## src/rtl/drive_pwm_ctrl.sv

```systemverilog
// drive_pwm_ctrl -- two-motor drive controller.
//   Shared PWM timebase, line-follow steering decode, collision hold-off,
//   tone-commanded junction turns and a reversible (backwards-track) mode.
//   Every output is registered: one clock from inputs/counter to pins.
//
// Optional feature: define SOFT_START_EN to ramp the applied duty from 0 up to
//   the target in FULL_PCT/8 % steps per PWM period after reset and on every
//   entry into FWD or TURN. Stop/coast codes snap the ramp back to 0.
//
// Ports
//   clk          system clock
//   rst          synchronous, active-high reset
//   dir_ctrl     [3:2] side 00 straight/01 left/10 right/11 stop; [1:0] 00 none/01 veer/11 pivot
//   col_detect   collision present (level, highest priority after rst)
//   junction     junction reached (level, sampled in FWD only)
//   td_en        tone decision valid (level, used in JUNCTION only)
//   td_dir       tone decision: 00 STRAIGHT, 01 LEFT, 10 RIGHT, 11 BACK
//   hb_en_a/b    left/right H-bridge enables (PWM)
//   hb_in1..4    H-bridge direction pins
//   state        00 FWD, 01 COLLISION, 10 JUNCTION, 11 TURN
//   reversed     1 = driving the track backwards
//   period_tick  one-cycle pulse following the PWM counter wrap
module drive_pwm_ctrl #(
    parameter int unsigned CLK_HZ       = 50_000_000,
    parameter int unsigned PWM_HZ       = 80,
    parameter int unsigned FULL_PCT     = 80,
    parameter int unsigned VEER_PCT     = 20,
    parameter int unsigned TURN_PERIODS = 40,
    parameter int unsigned COL_HOLD     = 8,
    parameter int unsigned CNT_W        = 20
) (
    input  logic       clk,
    input  logic       rst,
    input  logic [3:0] dir_ctrl,
    input  logic       col_detect,
    input  logic       junction,
    input  logic       td_en,
    input  logic [1:0] td_dir,
    output logic       hb_en_a,
    output logic       hb_en_b,
    output logic       hb_in1,
    output logic       hb_in2,
    output logic       hb_in3,
    output logic       hb_in4,
    output logic [1:0] state,
    output logic       reversed,
    output logic       period_tick
);

    localparam int unsigned PERIOD = CLK_HZ / PWM_HZ;
    localparam logic [CNT_W-1:0] CNT_LAST = CNT_W'(PERIOD - 1);
    localparam logic [CNT_W-1:0] FULL_TH  = CNT_W'(PERIOD * FULL_PCT / 100);
    localparam logic [CNT_W-1:0] VEER_TH  = CNT_W'(PERIOD * VEER_PCT / 100);
    localparam int unsigned HOLD_W = (COL_HOLD > 1) ? $clog2(COL_HOLD) : 1;
    localparam int unsigned TURN_W = $clog2(TURN_PERIODS + 1);
    localparam logic [HOLD_W-1:0] HOLD_LAST = HOLD_W'(COL_HOLD - 1);
    localparam logic [TURN_W-1:0] TURN_LAST = TURN_W'(TURN_PERIODS);

    typedef enum logic [1:0] {
        ST_FWD  = 2'b00,
        ST_COL  = 2'b01,
        ST_JCT  = 2'b10,
        ST_TURN = 2'b11
    } state_e;

    typedef enum logic [1:0] {
        DUTY_OFF,
        DUTY_VEER,
        DUTY_FULL
    } duty_e;

    logic [CNT_W-1:0]  cnt_q;
    logic              tick;
    state_e            state_q, state_d;
    logic              reversed_q, reversed_d;
    logic              armed_q, armed_d;
    logic [HOLD_W-1:0] hold_q, hold_d;
    logic [TURN_W-1:0] turn_q, turn_d;
    logic [1:0]        tdir_q, tdir_d;
    logic              en_a_q, en_a_d;
    logic              en_b_q, en_b_d;
    logic [3:0]        pins_q, pins_d;   // {in1, in2, in3, in4}
    logic              tick_q;

    logic [3:0]        code;
    logic [3:0]        pins_raw;
    logic              hold_pins;
    duty_e             sel_a, sel_b;
    logic              full_pwm, veer_pwm;
    logic              full_eff, veer_eff;

    assign tick     = (cnt_q == CNT_LAST);
    assign full_pwm = (cnt_q < FULL_TH);
    assign veer_pwm = (cnt_q < VEER_TH);

    // Next-state logic. Collision overrides everything; a pending
    // junction/turn is discarded simply by leaving those states.
    always_comb begin
        state_d    = state_q;
        reversed_d = reversed_q;
        armed_d    = armed_q | ~junction;
        hold_d     = hold_q;
        turn_d     = turn_q;
        tdir_d     = tdir_q;
        if (col_detect) begin
            state_d = ST_COL;
            hold_d  = '0;
        end else begin
            case (state_q)
                ST_FWD: begin
                    if (junction && armed_q) begin
                        state_d = ST_JCT;
                        armed_d = 1'b0;
                    end
                end
                ST_COL: begin
                    if (tick) begin
                        if (hold_q == HOLD_LAST) begin
                            state_d = ST_FWD;
                            hold_d  = '0;
                        end else begin
                            hold_d = hold_q + 1'b1;
                        end
                    end
                end
                ST_JCT: begin
                    if (td_en) begin
                        tdir_d = td_dir;
                        if (td_dir == 2'b11) begin
                            reversed_d = ~reversed_q;
                            state_d    = ST_FWD;
                        end else begin
                            state_d = ST_TURN;
                            turn_d  = '0;
                        end
                    end
                end
                default: begin
                    // First tick closes the partial entry period; the next
                    // TURN_PERIODS ticks are the counted full periods.
                    if (tick) begin
                        if (turn_q == TURN_LAST) begin
                            state_d = ST_FWD;
                            turn_d  = '0;
                        end else begin
                            turn_d = turn_q + 1'b1;
                        end
                    end
                end
            endcase
        end
    end

    // Drive decode in forward polarity. A turn reuses the steering table by
    // substituting the matching straight/pivot code.
    always_comb begin
        code      = dir_ctrl;
        sel_a     = DUTY_OFF;
        sel_b     = DUTY_OFF;
        pins_raw  = 4'b0000;
        hold_pins = 1'b1;
        if (state_d == ST_TURN) begin
            case (tdir_d)
                2'b01:   code = 4'b0111;
                2'b10:   code = 4'b1011;
                default: code = 4'b0000;
            endcase
        end
        if (state_d == ST_FWD || state_d == ST_TURN) begin
            hold_pins = 1'b0;
            casez (code)
                4'b11??: pins_raw = 4'b0000;
                4'b0000: begin sel_a = DUTY_FULL; sel_b = DUTY_FULL; pins_raw = 4'b0110; end
                4'b0101: begin sel_a = DUTY_VEER; sel_b = DUTY_FULL; pins_raw = 4'b0110; end
                4'b1001: begin sel_a = DUTY_FULL; sel_b = DUTY_VEER; pins_raw = 4'b0110; end
                4'b0111: begin sel_a = DUTY_FULL; sel_b = DUTY_FULL; pins_raw = 4'b1010; end
                4'b1011: begin sel_a = DUTY_FULL; sel_b = DUTY_FULL; pins_raw = 4'b0101; end
                default: hold_pins = 1'b1;
            endcase
        end
    end

`ifdef SOFT_START_EN
    logic [3:0] ramp_q, ramp_d;
    logic       ramp_ok;
    logic       coast;

    assign coast = (state_d == ST_FWD || state_d == ST_TURN) &&
                   (sel_a == DUTY_OFF) && (sel_b == DUTY_OFF);

    // ramp_d counts 0..8 steps of FULL_PCT/8 %; the duty limit is compared
    // without a divider: cnt < floor(X/800)  <=>  800*(cnt+1) <= X.
    always_comb begin
        ramp_d = ramp_q;
        if (tick && ramp_q != 4'd8) begin
            ramp_d = ramp_q + 4'd1;
        end
        if ((state_d != state_q) && (state_d == ST_FWD || state_d == ST_TURN)) begin
            ramp_d = '0;
        end
        if (coast) begin
            ramp_d = '0;
        end
        ramp_ok  = ((64'(cnt_q) + 64'd1) * 64'd800) <=
                   (64'(PERIOD) * 64'(FULL_PCT) * 64'(ramp_d));
        full_eff = full_pwm & ramp_ok;
        veer_eff = veer_pwm & ramp_ok;
    end

    always_ff @(posedge clk) begin
        if (rst) begin
            ramp_q <= '0;
        end else begin
            ramp_q <= ramp_d;
        end
    end
`else
    always_comb begin
        full_eff = full_pwm;
        veer_eff = veer_pwm;
    end
`endif

    // Reversal mirrors the track: each pin pair swaps and the A/B duty
    // sources exchange. Held pins keep their registered value untouched.
    always_comb begin
        duty_e src_a;
        duty_e src_b;
        src_a  = reversed_d ? sel_b : sel_a;
        src_b  = reversed_d ? sel_a : sel_b;
        pins_d = pins_q;
        if (!hold_pins) begin
            pins_d = reversed_d ? {pins_raw[2], pins_raw[3], pins_raw[0], pins_raw[1]}
                                : pins_raw;
        end
        en_a_d = (src_a == DUTY_FULL) ? full_eff : (src_a == DUTY_VEER) ? veer_eff : 1'b0;
        en_b_d = (src_b == DUTY_FULL) ? full_eff : (src_b == DUTY_VEER) ? veer_eff : 1'b0;
    end

    always_ff @(posedge clk) begin
        if (rst) begin
            cnt_q      <= '0;
            state_q    <= ST_FWD;
            reversed_q <= 1'b0;
            armed_q    <= 1'b1;
            hold_q     <= '0;
            turn_q     <= '0;
            tdir_q     <= '0;
            en_a_q     <= 1'b0;
            en_b_q     <= 1'b0;
            pins_q     <= '0;
            tick_q     <= 1'b0;
        end else begin
            cnt_q      <= tick ? '0 : cnt_q + 1'b1;
            state_q    <= state_d;
            reversed_q <= reversed_d;
            armed_q    <= armed_d;
            hold_q     <= hold_d;
            turn_q     <= turn_d;
            tdir_q     <= tdir_d;
            en_a_q     <= en_a_d;
            en_b_q     <= en_b_d;
            pins_q     <= pins_d;
            tick_q     <= tick;
        end
    end

    assign hb_en_a     = en_a_q;
    assign hb_en_b     = en_b_q;
    assign hb_in1      = pins_q[3];
    assign hb_in2      = pins_q[2];
    assign hb_in3      = pins_q[1];
    assign hb_in4      = pins_q[0];
    assign state       = state_q;
    assign reversed    = reversed_q;
    assign period_tick = tick_q;

endmodule

```

## config.mk

```make
export PLATFORM = ihp-sg13g2
export DESIGN_NAME = drive_pwm_ctrl
export DESIGN_NICKNAME = d
export VERILOG_FILES = /design/src/rtl/drive_pwm_ctrl.sv
export SDC_FILE = /design/constraint.sdc
export NUM_CORES = 1
export LEC_CHECK = 0
export BUFFER_PORTS_ARGS = -buffer_cell sg13g2_buf_1
export CORE_UTILIZATION = 39
export CTS_CLUSTER_DIAMETER = 100
export DETAILED_ROUTE_END_ITERATION = 12
export SLEW_MARGIN = 5
export SYNTH_ARGS = -nofsm -noshare
export SYNTH_HDL_FRONTEND = slang
export SYNTH_SLANG_ARGS = --single-unit
```

## constraint.sdc

```tcl
create_clock -name clk -period 1.9 [get_ports clk]
set_clock_uncertainty 0.15 [all_clocks]
set_input_delay 0.57 -clock clk [delete_from_list [all_inputs] [get_ports clk]]
set_output_delay 0.57 -clock clk [all_outputs]
set_load 0.01 [all_outputs]
```

# --- Word level (Yosys, flattened, before mapping) ---
# Index checks and enable logic that the tools add are counted.
totals:
  ff_bits: 42
  latch_bits: 0
  ramBits: 0
  romBits: 0
  input_bits: 11
  out_inout_bits: 10
  wordCells: 98
  mem_count: 0
classes:
  add_sub_neg: 3
  multipliers: 0
  n_div: 0
  magnitude_cmp: 2
  n_eq_ne: 20
  n_shift: 0
  n_mux: 42
  n_bitwise: 5
  reduce_logical: 15
ops:
  columns: ["operator", "n"]
  rows:
  - ["$mux W2", 15]
  - ["$mux W6", 4]
  - ["$add A20 B1 Y20 const B", 1]
  - ["$eq A20 B20 Y1 const B", 1]
  - ["$lt A20 B17 Y1 const B", 1]
  - ["$lt A20 B19 Y1 const B", 1]
  - ["$eq A2 B2 Y1 const B", 7]
  - ["$mux W1", 13]
  - ["$mux W4", 3]
  - ["$pmux W4 S3", 1]
  - ["$pmux W6 S2", 1]
  - ["$eq A2 B1 Y1 const B", 4]
  - ["$eq A4 B3 Y1 const B", 2]
  - ["$eq A4 B4 Y1 const B", 2]
  - ["$pmux W2 S2", 2]
  - ["$pmux W4 S2", 1]
  - ["$reduce_or A4 Y1", 2]
  - ["$add A6 B1 Y6 const B", 1]
  - ["$eq A6 B6 Y1 const B", 1]
  - ["$pmux W2 S3", 1]
  - ["$reduce_or A2 Y1", 3]
  - ["$reduce_or A6 Y1", 1]
  - ["$reduce_and A5 Y1", 1]
  - ["$logic_not A2 Y1", 2]
  - ["other kinds (12)", 16]

# --- Logic depth before layout (Yosys ltp) ---
# Gate-level depths: netlist of the first run.
depth:
  ltp_word: 15
  mapped_depth: 8
  ltp_nobuf: 7

# --- Worst setup path before layout of the first run ---
# No wires, ideal clock.
synth_path:
  path_type: "input port to flip-flop"
  from: "input td_dir[0]"
  to: "register en_b_q, in the netlist hb_en_b"
  setup_time_ns: 0.122
  arrival_time_ns: 1.438
  t_required_ns: 1.628
  path_slack_ns: 0.190
  stages: 7
  path_buffers: 0
  cell_sequence: "nand2_1 > nor4_2 > xnor2_1 > a221oi_1 > a21oi_1 > o21ai_1 > o21ai_1"
synth_between:
  elab_chain_len: 15
  elab_cells_between_ends: 35
  classes_between: "eq/ne (10); mux (20); reduce/logical (5)"
synth_rtl:
  columns: ["item", "line", "rtl"]
  rows:
  - ["from (decl)", "38", "input logic [1:0] td_dir,"]
  - ["$eq A2 B2 Y1", "129", "if (td_dir == 2'b11) begin"]
  - ["$mux W2", "129", null]
  - ["$mux W2", "127", "if (td_en) begin"]
  - ["$pmux W2 S3", "109", "case (state_q)"]
  - ["$mux W2", "105", "if (col_detect) begin"]
  - ["$eq A2 B2 Y1", "162, 169", null]
  - ["$mux W4", "162", "if (state_d == ST_TURN) begin"]
  - ["$eq A4 B4 Y1, or another cell as far along", "171", "casez (code)"]
  - ["$reduce_or A4 Y1 (no line)", null, null]
  - ["$pmux W2 S2", "171", null]
  - ["$mux W2", "169", "if (state_d == ST_FWD || state_d == ST_TURN) begin"]
  - ["$mux W2 *", "230", "src_b = reversed_d ? sel_a : sel_b;"]
  - ["$eq A2 B1 Y1", "237", "en_b_d = (src_b == DUTY_FULL) ? full_eff : (src_b == DUTY_VEER) ? veer_eff : 1'b0;"]
  - ["$mux W1", "237", null]
  - ["$mux W1 *", "237", null]
  - ["to (signal assigned)", "262", "en_b_q <= en_b_d;"]
  - ["to (decl)", "81", "logic en_b_q, en_b_d;"]
# Every way passes the cells marked *; elsewhere a longest branch is shown, timed or not.
# A chain may end at the register's enable or synchronous reset.

# --- Final worst setup path of the first run ---
layout_path:
  from: "register cnt_q[11]"
  to: "register turn_q[4]"
layout_between:
  elab_chain_len: 3
layout_rtl:
  columns: ["item", "line", "rtl"]
  rows:
  - ["from (decl)", "72", "logic [CNT_W-1:0] cnt_q;"]
  - ["from (signal assigned)", "254", "cnt_q <= tick ? '0 : cnt_q + 1'b1;"]
  - ["$eq A20 B20 Y1", "92", "assign tick = (cnt_q == CNT_LAST);"]
  - ["$reduce_bool A2 Y1 (no line)", null, null]
  - ["$reduce_and A5 Y1 (no line)", null, null]
  - ["to (signal assigned)", "259", "turn_q <= turn_d;"]
  - ["to (decl)", "78", "logic [TURN_W-1:0] turn_q, turn_d;"]
# No other way between the ends.

==> results of run 1 <==
[layout make-up]
cell class                      count  area, um^2  area share [%]
Sequential cell                    42        2060            38.6
Multi-Input combinational cell    240        2450            45.9
Timing Repair Buffer               41         299            5.61
Inverter                           11        59.9            1.12
Clock buffer                        9         131            2.45
Tie cell                           42         305            5.71
Clock inverter                      6        32.7           0.612
[report_power, final]
group          total (mW)  switching [mW]  internal [mW]
clock               0.389           0.206          0.183
sequential           1.21         0.00697           1.20
combinational      0.0921          0.0606         0.0315
[cell families after synthesis]
family	count (synthesis)	synth area share (%)
DFF	42	44.3
muxes	2	0.782
other	1	0.156
xor gates and xnor gates	30	9.38
AOI/OAI and AO/OA	48	10.5
and+or+nand+nor	160	32.1
buffers and inverters	19	2.70
[cells in the mapped netlist (all sizes together)]
cell	n	area share, %
a21o	4	1.1
a21oi	17	3.4
a221oi	4	1.3
a22oi	6	1.4
and2	10	2.0
and3	1	0.27
and4	4	1.3
buf	8	1.4
dfrbpq	42	44
inv	11	1.3
mux2	2	0.78
nand2	23	3.6
nand2b	11	2.2
nand3	11	2.2
nand3b	5	1.4
nand4	7	1.6
nor2	38	6.0
nor2b	11	2.2
nor3	18	3.8
nor4	9	2.8
o21ai	17	3.3
or2	6	1.2
or3	3	0.82
or4	3	0.94
tiehi	1	0.16
xnor2	15	4.7
xor2	15	4.7
[per-layer routing]
metal	vias to the layer above	share of wire (%)	GRT usage, %
Metal4	0	3.2	0.286
Metal5	-	0	0
Metal1	1220	-	-
Metal3	48	42	8.13
Metal2	986	55	13.6
[metrics by stage]
step                      worst slack, ps  instances  power [mW]  hold slack, ps
after floorplan                       190        343        1.28             133
after global placement               80.7        376        1.31             139
after detailed placement             47.1        376        1.32             148
after CTS                             205        391        1.70             162
after global routing                 47.8        391        1.75             176
final                                 208        391        1.69             156
[worst max-delay path: stages (launching register included)]
cell      delay [ps]
dfrbpq_1         240
nor2b_1          150
nand4_1          190
nor3_2           240
o21ai_1          200
nor3_1           170
xor2_1           130
and2_1           100
[cell usage in the layout (no fill, tap or decap), drive strengths merged, types with 5 or more instances in the layout]
cell    netlist  layout
tiehi         1      42
nor2         38      38
a22oi         6       6
dfrbpq       42      42
nor4          9       9
nand4         7       7
xor2         15      15
nor3         18      18
nand3b        5       5
or2           6       6
nand2        23      23
nand2b       11      11
nor2b        11      11
xnor2        15      15
inv          11      17
o21ai        17      17
buf           8      50
and2         10      10
nand3        11      11
a21oi        17      17
[flip-flops by register name, summed over array words and instances (netlist names)]
register,cells
state,2
armed_q,1
hb_en_b,1
cnt_q,20
tdir_q,2
turn_q,6
hold_q,3
hb_en_a,1
pins_q,4
period_tick,1
reversed,1
[worst paths after layout]
| check | startpoint | end | slack, ps | cells past startpoint |
|---|---|---|---|---|
| worst max-delay path | cnt_q[11] | turn_q[4] | 210 | 7 |
| worst max register to register | cnt_q[11] | turn_q[4] | 210 | 7 |
| worst min register to register | pins_q[2] | pins_q[2] | 160 | 2 |
| worst min-delay path | pins_q[2] | pins_q[2] | 160 | 2 |
==> impl_metrics.csv, run 1 <==
group,metric,value,unit
power_and_ir_drop,ir_drop,2440,uV
worst_setup_path,critPathArrivalTime,1660,ps
grt,grt_max_degree,9,
logic_synthesis,synth_area,4640,um^2
flow_run,maxCapViolations,0,
sta,max_freq,0.591,GHz
routing,drc,0,
clocking,cts-root-buf,"buf_4",
clocking,cts.clk_slew.worst_paths,40,ps
routing,routedWlPerCell,19.8,um
cells_and_area,antenna_cells,0,
power_and_ir_drop,leakage,395,nW
placed_design,portBuffers,20,
worst_setup_path,endpoint_kind,"flop",
worst_setup_path,required,1870,ps
floorplanning,n_tap_cell,0,
worst_setup_path,path_class,"flop to flop",
cells_and_area,fillers,709,
clocking,cts_tree,"done",
cells_and_area,nets,398,
grt,antenna_found_initial,0,
cells_and_area,final_core_util,46.5,%
cells_and_area,synthToLayoutAreaGrowth,15.0,%
placed_design,dpl.hpwl,6.10,mm
floorplanning,fp.dieH,144,um
sta,relSlewSlack,89.1,%
grt,overflow,0,
clocking,clock_latency,230,ps
sta,setup_viol,0,
cells_and_area,drive_gt1_share,4.35,%
floorplanning,design.portCount,21,
logic_synthesis,syn_area_per_cell,15.4,um^2
power_and_ir_drop,power.density,317,nW/um^2
floorplanning,core_area,11500,um^2
floorplanning,start_util,40.4,%
worst_setup_path,cp-start-kind,"flop",
grt,grt_util_all_layers,5.33,%
logic_synthesis,seq_area_frac_synth,44.3,%
sta,finalHoldViolations,0,
sta,tightest_slew,274,ps
worst_setup_path,crit_fanout,6,
logic_synthesis,synth_cells,302,
sta,drv_fanout,0,
sta,rsz0062_at_grt,"false",
cells_and_area,stdcell_area,5340,um^2
clocking,htreeDepth,3,
routing,metal4_length,247,um
clocking,ctsHoldBuffers,0,
placed_design,placed_cell_area,5170,um^2
placed_design,place.gp.congestion,0.483,
routing,wirelength,7.74,mm
routing,via_per_inst,5.76,
logic_synthesis,synth_warnings,1,
sta,tns,0,ps
routing,wl_metal2,4.24,mm
routing,first_iter_violations,195,
routing,drt_first_pass_iters,4,
floorplanning,die_w,144,um
routing,antenna_left,0,
clocking,cts_resized,0,
run_status,status,"finished, final reports clean",
routing,vias,2254,
logic_synthesis,synth_seq_cells,42,
routing,dr_wl_metal3,3.26,mm
floorplanning,num_rows,28,
hold_path,hp-class,"flop to flop",
logic_synthesis,ys_types,32,
clocking,clockBufferDepth,2,
floorplanning,die_area,20800,um^2
sta,finalCriticalPeriod,1690,ps
clocking,cts_sinks,42,
clocking,cts_setup_buffers,0,
grt,grt_pass1_wl,12.9,mm
sta,slew_violations,0,
sta,period_share,89.1,%
clocking,numCtsBuffers,9,
grt,first_global_vias,2254,
Note: power is estimated with default switching activity, not from simulation.
==> run 2: changes to the inputs <==
--- a/config.mk
+++ b/config.mk
@@ -6,9 +6,11 @@
 export NUM_CORES = 1
 export LEC_CHECK = 0
 export BUFFER_PORTS_ARGS = -buffer_cell sg13g2_buf_1
+export CORE_MARGIN = 35
 export CORE_UTILIZATION = 39
 export CTS_CLUSTER_DIAMETER = 100
 export DETAILED_ROUTE_END_ITERATION = 12
+export SETUP_SLACK_MARGIN = 0.5
 export SLEW_MARGIN = 5
 export SYNTH_ARGS = -nofsm -noshare
 export SYNTH_HDL_FRONTEND = slang
==> impl_metrics.csv, run 2 (synthesis gave the netlist of run 1 again) <==
group,metric,value,unit
cells_and_area,final_cell_mix,"buf_1, tiehi, nor2_1, dfrbpq_1, nand2_1",
worst_setup_path,required,1860,ps
worst_setup_path,crit_cells,10,
floorplanning,num_rows,28,
worst_setup_path,slowest_stage,"a21oi_2",
placed_design,place.gp.congestion,0.501,
sta,max_freq,0.624,GHz
worst_setup_path,r2r_end,"pins_q[1]",
worst_setup_path,path_class,"input port to flop",
clocking,cts-root-buf,"buf_4",
routing,vias,2402,
cells_and_area,reg_top3,"cnt_q: 20 flops, turn_q: 6 flops, pins_q: 4 flops",
worst_setup_path,endpoint,"pins_q[1]",
sta,tightest_slew,241,ps
sta,finalCriticalPeriod,1600,ps
clocking,cts_sinks,42,
cells_and_area,antenna_cells,0,
clocking,clockBufferDepth,2,
floorplanning,die_w,179,um
grt,antenna_found_initial,0,
clocking,numCtsBuffers,9,
placed_design,portBuffers,20,
worst_setup_path,cp-start-kind,"input port",
worst_setup_path,rr_worst_depth,8,
floorplanning,n_tap_cell,0,
cells_and_area,largest-register,"cnt_q",
worst_setup_path,critical_path.max_stage_delay,150,ps
cells_and_area,multi_input_area,2580,um^2
routing,antenna_left,0,
worst_setup_path,critPathArrivalTime,1560,ps
routing,via_per_inst,5.55,
cells_and_area,fillers,676,
worst_setup_path,endpoint_kind,"flop",
worst_setup_path,crit_fanout,7,
clocking,htreeDepth,3,
power_and_ir_drop,power.density,290,nW/um^2
routing,drt_first_pass_iters,4,
cells_and_area,nets,440,
cells_and_area,drive_gt1_share,16.6,%
routing,wirelength,8.88,mm
sta,setup_viol,0,
worst_setup_path,rr_startpoint,"cnt_q[19]",
cells_and_area,final_core_util,51.6,%
flow_run,maxCapViolations,0,
routing,first_iter_violations,97,
routing,routedWlPerCell,20.5,um
sta,tns,0,ps
worst_setup_path,path_buf_inv,3,
worst_setup_path,crit_family,"compound AO/OA/AOI/OAI gates",
clocking,clock_latency,230,ps
sta,hold-worst-slack,155,ps
hold_path,hp-class,"flop to flop",
sta,drv_fanout,0,
sta,finalHoldViolations,0,
routing,drc,0,
placed_design,dpl.hpwl,6.55,mm
grt,grt_pass1_wl,14.4,mm
worst_setup_path,cp_cell_sequence,"buf_16 > nand2_2 > buf_1 > a21o_1 > nand2_1 > a21oi_2 > buf_1 > a22oi_1 > mux2_1 > a21oi_1",
floorplanning,core_area,11500,um^2
floorplanning,start_util,40.2,%
power_and_ir_drop,leakage,372,nW
floorplanning,fp.dieH,179,um
grt,grt_util_all_layers,3.90,%
sta,slew_violations,0,
power_and_ir_drop,ir_drop,3040,uV
worst_setup_path,crit_start,"td_dir[1]",
floorplanning,design.portCount,21,
clocking,cts.clk_slew.worst_paths,50,ps
clocking,cts_tree,"done",
worst_setup_path,cpMostUsedCell,"buf_1",
sta,rsz0062_at_grt,"true",
grt,first_global_vias,2427,
worst_setup_path,rrSetupSlack,380,ps
cells_and_area,regArea,2080,um^2
cells_and_area,layout_commonest_cell,"buf_1",
sta,relSlewSlack,90.4,%
run_status,status,"finished, final reports clean",
grt,grt_max_degree,9,
grt,overflow,0,
cells_and_area,synthToLayoutAreaGrowth,28.1,%
floorplanning,die_area,32100,um^2
clocking,ctsHoldBuffers,0,
cells_and_area,largest_reg_flops,20,
sta,period_share,84.3,%
==> run 2: cell count changes in the layout (fill, tap and decap cells not counted), sizes merged <==
cell	change
buf	+42
==> run 2: worst reg2reg max path: cells and delay by family (launching register included) <==
family | cells | stage delay, ps
buffers and inverters | 1 | 100
and+or+nand+nor | 3 | 480
AOI/OAI and AO/OA | 3 | 320
muxes | 1 | 130
DFF | 1 | 220
==> run 2: cell type report <==
| type | count | share of cell area, % |
|---|---|---|
| clock buffer | 9 | 2.20 |
| multi-input combinational | 240 | 43.3 |
| inverter | 11 | 1.04 |
| tie | 42 | 5.13 |
| sequential | 42 | 35.0 |
| timing repair buffer | 83 | 12.7 |
| clock inverter | 6 | 0.549 |
==> run 2: per-stage QoR <==
step / total power [mW] / std cells / worst slack (ps) / instance area, um^2
after detailed placement: 1.32 / 374 / 52.1 / 5180
after CTS: 1.73 / 428 / 379 / 5810
after global routing: 1.79 / 433 / 267 / 5950
after floorplan: 1.29 / 343 / 236 / 4970
after global placement: 1.32 / 374 / 112 / 5180
final: 1.73 / 433 / 297 / 5950
==> run 2: layer usage <==
layer | share of wire (%) | GRT usage (%) | routed length, um | vias up
Metal5 | 0.14 | 0 | 12 | -
Metal2 | 57 | 10.1 | 5060 | 1051
Metal3 | 40 | 5.91 | 3580 | 50
Metal1 | - | - | - | 1299
Metal4 | 2.5 | 0 | 220 | 2
==> run 2: timing repair <==
action | 4_1_cts | 5_1_grt
endpoints found under the setup margin | 34 | 40
setup buffers | 39 | 5
pin swaps | 37 | 19
gates resized for setup | 30 | 23
==> run 2: report_power, final <==
group          switching, mW  internal (mW)  total (mW)
clock network          0.213          0.184       0.397
logic                 0.0708         0.0502       0.121
registers            0.00387           1.21        1.21
total                  0.288           1.44        1.73
==> run 2: worst min-delay path by stage <==
stage	startpoint	endpoint	cells past startpoint	slack, ps
detailed placement	cnt_q[0]	cnt_q[0]	1	130
finish	pins_q[2]	pins_q[2]	2	160
global route	pins_q[0]	pins_q[0]	2	180
floorplan	cnt_q[0]	cnt_q[0]	1	110
CTS	pins_q[0]	pins_q[0]	2	160
global placement	cnt_q[0]	cnt_q[0]	1	120
==> run 3: changes to the inputs <==
--- a/config.mk
+++ b/config.mk
@@ -5,6 +5,7 @@
 export SDC_FILE = /design/constraint.sdc
 export NUM_CORES = 1
 export LEC_CHECK = 0
+export ABC_AREA = 1
 export BUFFER_PORTS_ARGS = -buffer_cell sg13g2_buf_1
 export CORE_MARGIN = 35
 export CORE_UTILIZATION = 39
==> constraint.sdc (replaced) <==
create_clock -name clk -period 1.3 [get_ports clk]
set_clock_uncertainty 0.15 [all_clocks]
set_input_delay 0.39 -clock clk [delete_from_list [all_inputs] [get_ports clk]]
set_output_delay 0.39 -clock clk [all_outputs]
set_load 0.01 [all_outputs]
==> impl_metrics.csv, run 3 <==
group,metric,value,unit
run_status,status,"finished, violations left",
run_status,violations,"setup timing",
floorplanning,die_w,178,um
cells_and_area,final_cell_mix,"buf_1, tiehi, inv_1, nor2_1, nand2_1",
routing,drc,0,
cells_and_area,layout_commonest_cell,"buf_1",
worst_setup_path,rr_startpoint,"cnt_q[7]",
routing,dr_wl_metal3,3.98,mm
worst_setup_path,path_class,"flop to flop",
hold_path,holdPathEnd,"armed_q",
routing,metal4_length,117,um
clocking,cts.clk_slew.worst_paths,50,ps
floorplanning,die_area,31800,um^2
routing,first_iter_violations,106,
sta,layout_setup_ws,-618,ps
worst_setup_path,cp-start-kind,"flop",
logic_synthesis,synth_cells,347,
routing,routedWlPerCell,16.2,um
logic_synthesis,synthTopCellsByArea,"dfrbpq_1, nor2_1, nand2_1",
sta,relSlewSlack,91.8,%
clocking,cts-root-buf,"buf_4",
logic_synthesis,ys_types,28,
logic_synthesis,synth_top_area_share,45.1,%
floorplanning,core_area,11000,um^2
sta,slew_violations,0,
logic_synthesis,synth_area,4570,um^2
placed_design,placed_cell_area,6060,um^2
hold_path,hp-start,"junction",
cells_and_area,synthToLayoutAreaGrowth,52.3,%
routing,wl_metal2,5.34,mm
clocking,cts_tree,"done",
worst_setup_path,rr_worst_depth,19,
floorplanning,design.portCount,21,
cells_and_area,drive_gt1_share,27.8,%
worst_setup_path,critPathArrivalTime,1870,ps
grt,grt_util_all_layers,4.07,%
sta,setup_viol,36,
sta,drv_fanout,0,
hold_path,hold_depth,2,
power_and_ir_drop,p_total,2.64,mW
logic_synthesis,ys.flop_type,"dfrbpq_1",
worst_setup_path,r2r_end,"pins_q[3]",
clocking,ctsHoldBuffers,0,
grt,grt_max_degree,9,
sta,tightest_slew,205,ps
cells_and_area,regArea,2090,um^2
cells_and_area,largest_reg_flops,20,
placed_design,portBuffers,20,
clocking,htreeDepth,3,
routing,vias,2776,
grt,grt_pass1_wl,15.3,mm
sta,hold-worst-slack,169,ps
logic_synthesis,synth_seq_cells,42,
cells_and_area,nets,588,
clocking,numCtsBuffers,9,
hold_path,hp-class,"input port to flop",
sta,rsz0062_at_grt,"true",
worst_setup_path,rrSetupSlack,-620,ps
worst_setup_path,crit_fanout,4,
worst_setup_path,required,1250,ps
routing,via_per_inst,4.77,
floorplanning,fp.dieH,178,um
sta,finalHoldViolations,0,
floorplanning,num_rows,27,
clocking,clockBufferDepth,2,
grt,overflow,0,
cells_and_area,antenna_cells,0,
cells_and_area,stdcell_area,6960,um^2
placed_design,place.gp.congestion,0.490,
routing,drt_first_pass_iters,4,
flow_run,maxCapViolations,0,
logic_synthesis,seq_area_frac_synth,45.1,%
logic_synthesis,synth.most_common_cell,"nor2_1",
grt,first_global_vias,2834,
clocking,cts_sinks,42,
cells_and_area,multi_input_area,2490,um^2
logic_synthesis,synth_warnings,1,
grt,antenna_found_initial,0,
routing,wirelength,9.45,mm
cells_and_area,reg_top3,"cnt_q: 20 flops, turn_q: 6 flops, pins_q: 4 flops",
worst_setup_path,endpoint_kind,"flop",
cells_and_area,fillers,620,
sta,finalCriticalPeriod,1920,ps
routing,top_layer,"Metal4",
power_and_ir_drop,leakage,288,nW
logic_synthesis,syn_area_per_cell,13.2,um^2
power_and_ir_drop,ir_drop,4540,uV
cells_and_area,largest-register,"cnt_q",
logic_synthesis,synth_top_area_cell,"dfrbpq_1",
routing,antenna_left,0,
sta,max_freq,0.521,GHz
floorplanning,n_tap_cell,0,
logic_synthesis,synthTopCellsByCount,"nor2_1, nand2_1, inv_1",
floorplanning,start_util,41.4,%
placed_design,dpl.hpwl,7.06,mm
sta,period_share,148,%
power_and_ir_drop,power.density,380,nW/um^2
clocking,clock_latency,230,ps
## run 3: repair_timing
item	CTS	global route
setup endpoints to repair	52	52
resized for setup	51	41
pin swaps	22	19
setup buffers	28	14
## run 3: routing by layer
metal | GRT usage [%] | up-vias
Metal4 | 0 | 0
Metal5 | 0 | -
Metal1 | - | 1569
Metal2 | 10.1 | 1181
Metal3 | 6.52 | 26
## run 3: worst max path at each step
| stage | endpoint | from | slack (ps) |
|---|---|---|---|
| 2_1_floorplan | cnt_q[19] | cnt_q[0] | -450 |
| 4_1_cts | pins_q[3] | cnt_q[15] | -630 |
| 6_report | pins_q[3] | cnt_q[7] | -620 |
| 5_1_grt | pins_q[1] | cnt_q[7] | -780 |
| 3_3_place_gp | hb_en_a | col_detect | -710 |
| 3_5_place_dp | pins_q[1] | col_detect | -750 |
## run 3: through the flow
stage	instances	setup TNS (ps)	setup slack [ps]	utilization [%]
2_1_floorplan	388	-4880	-451	-
3_3_place_gp	524	-9870	-706	55.0
3_5_place_dp	524	-10270	-752	55.0
4_1_cts	568	-9080	-630	60.3
5_1_grt	582	-13830	-780	63.1
6_report	582	-9390	-618	63.1
## run 3: final cells by class
cell class | instances | area share (%)
inverters | 49 | 4.64
clock inverters | 6 | 0.469
repair buffers | 181 | 22.8
tie cells | 42 | 4.38
flip-flops and latches | 42 | 30.0
clock buffers | 10 | 1.98
multi-input cells | 252 | 35.7
## run 3: kinds of logic after synthesis
| group | share of synthesized area [%] |
|---|---|
| flip-flops | 45.1 |
| other | 0.159 |
| buffers and inverters | 6.44 |
| AO/OA/AOI/OAI | 7.63 |
| XOR/XNOR | 0.636 |
| AND/OR/NAND/NOR | 40.1 |
## run 3: critical path, stage by stage (launching register included)
cell	delay, ps
dfrbpq_2	200
nor2_2	70
nand2_2	70
nor2_2	80
nand2_2	80
nor3_2	110
nor2b_2	60
nor2_2	70
nand2_2	60
buf_1	70
buf_1	60
nand3_1	50
nand2_2	90
buf_1	80
nand3_1	70
nand2_1	70
nor2_2	90
and2_2	140
nand2_1	60
a21oi_1	70
## run 3: where the power goes
group | internal, mW | switching, mW
clock | 0.277 | 0.322
combinational | 0.126 | 0.139
sequential | 1.77 | 0.00730
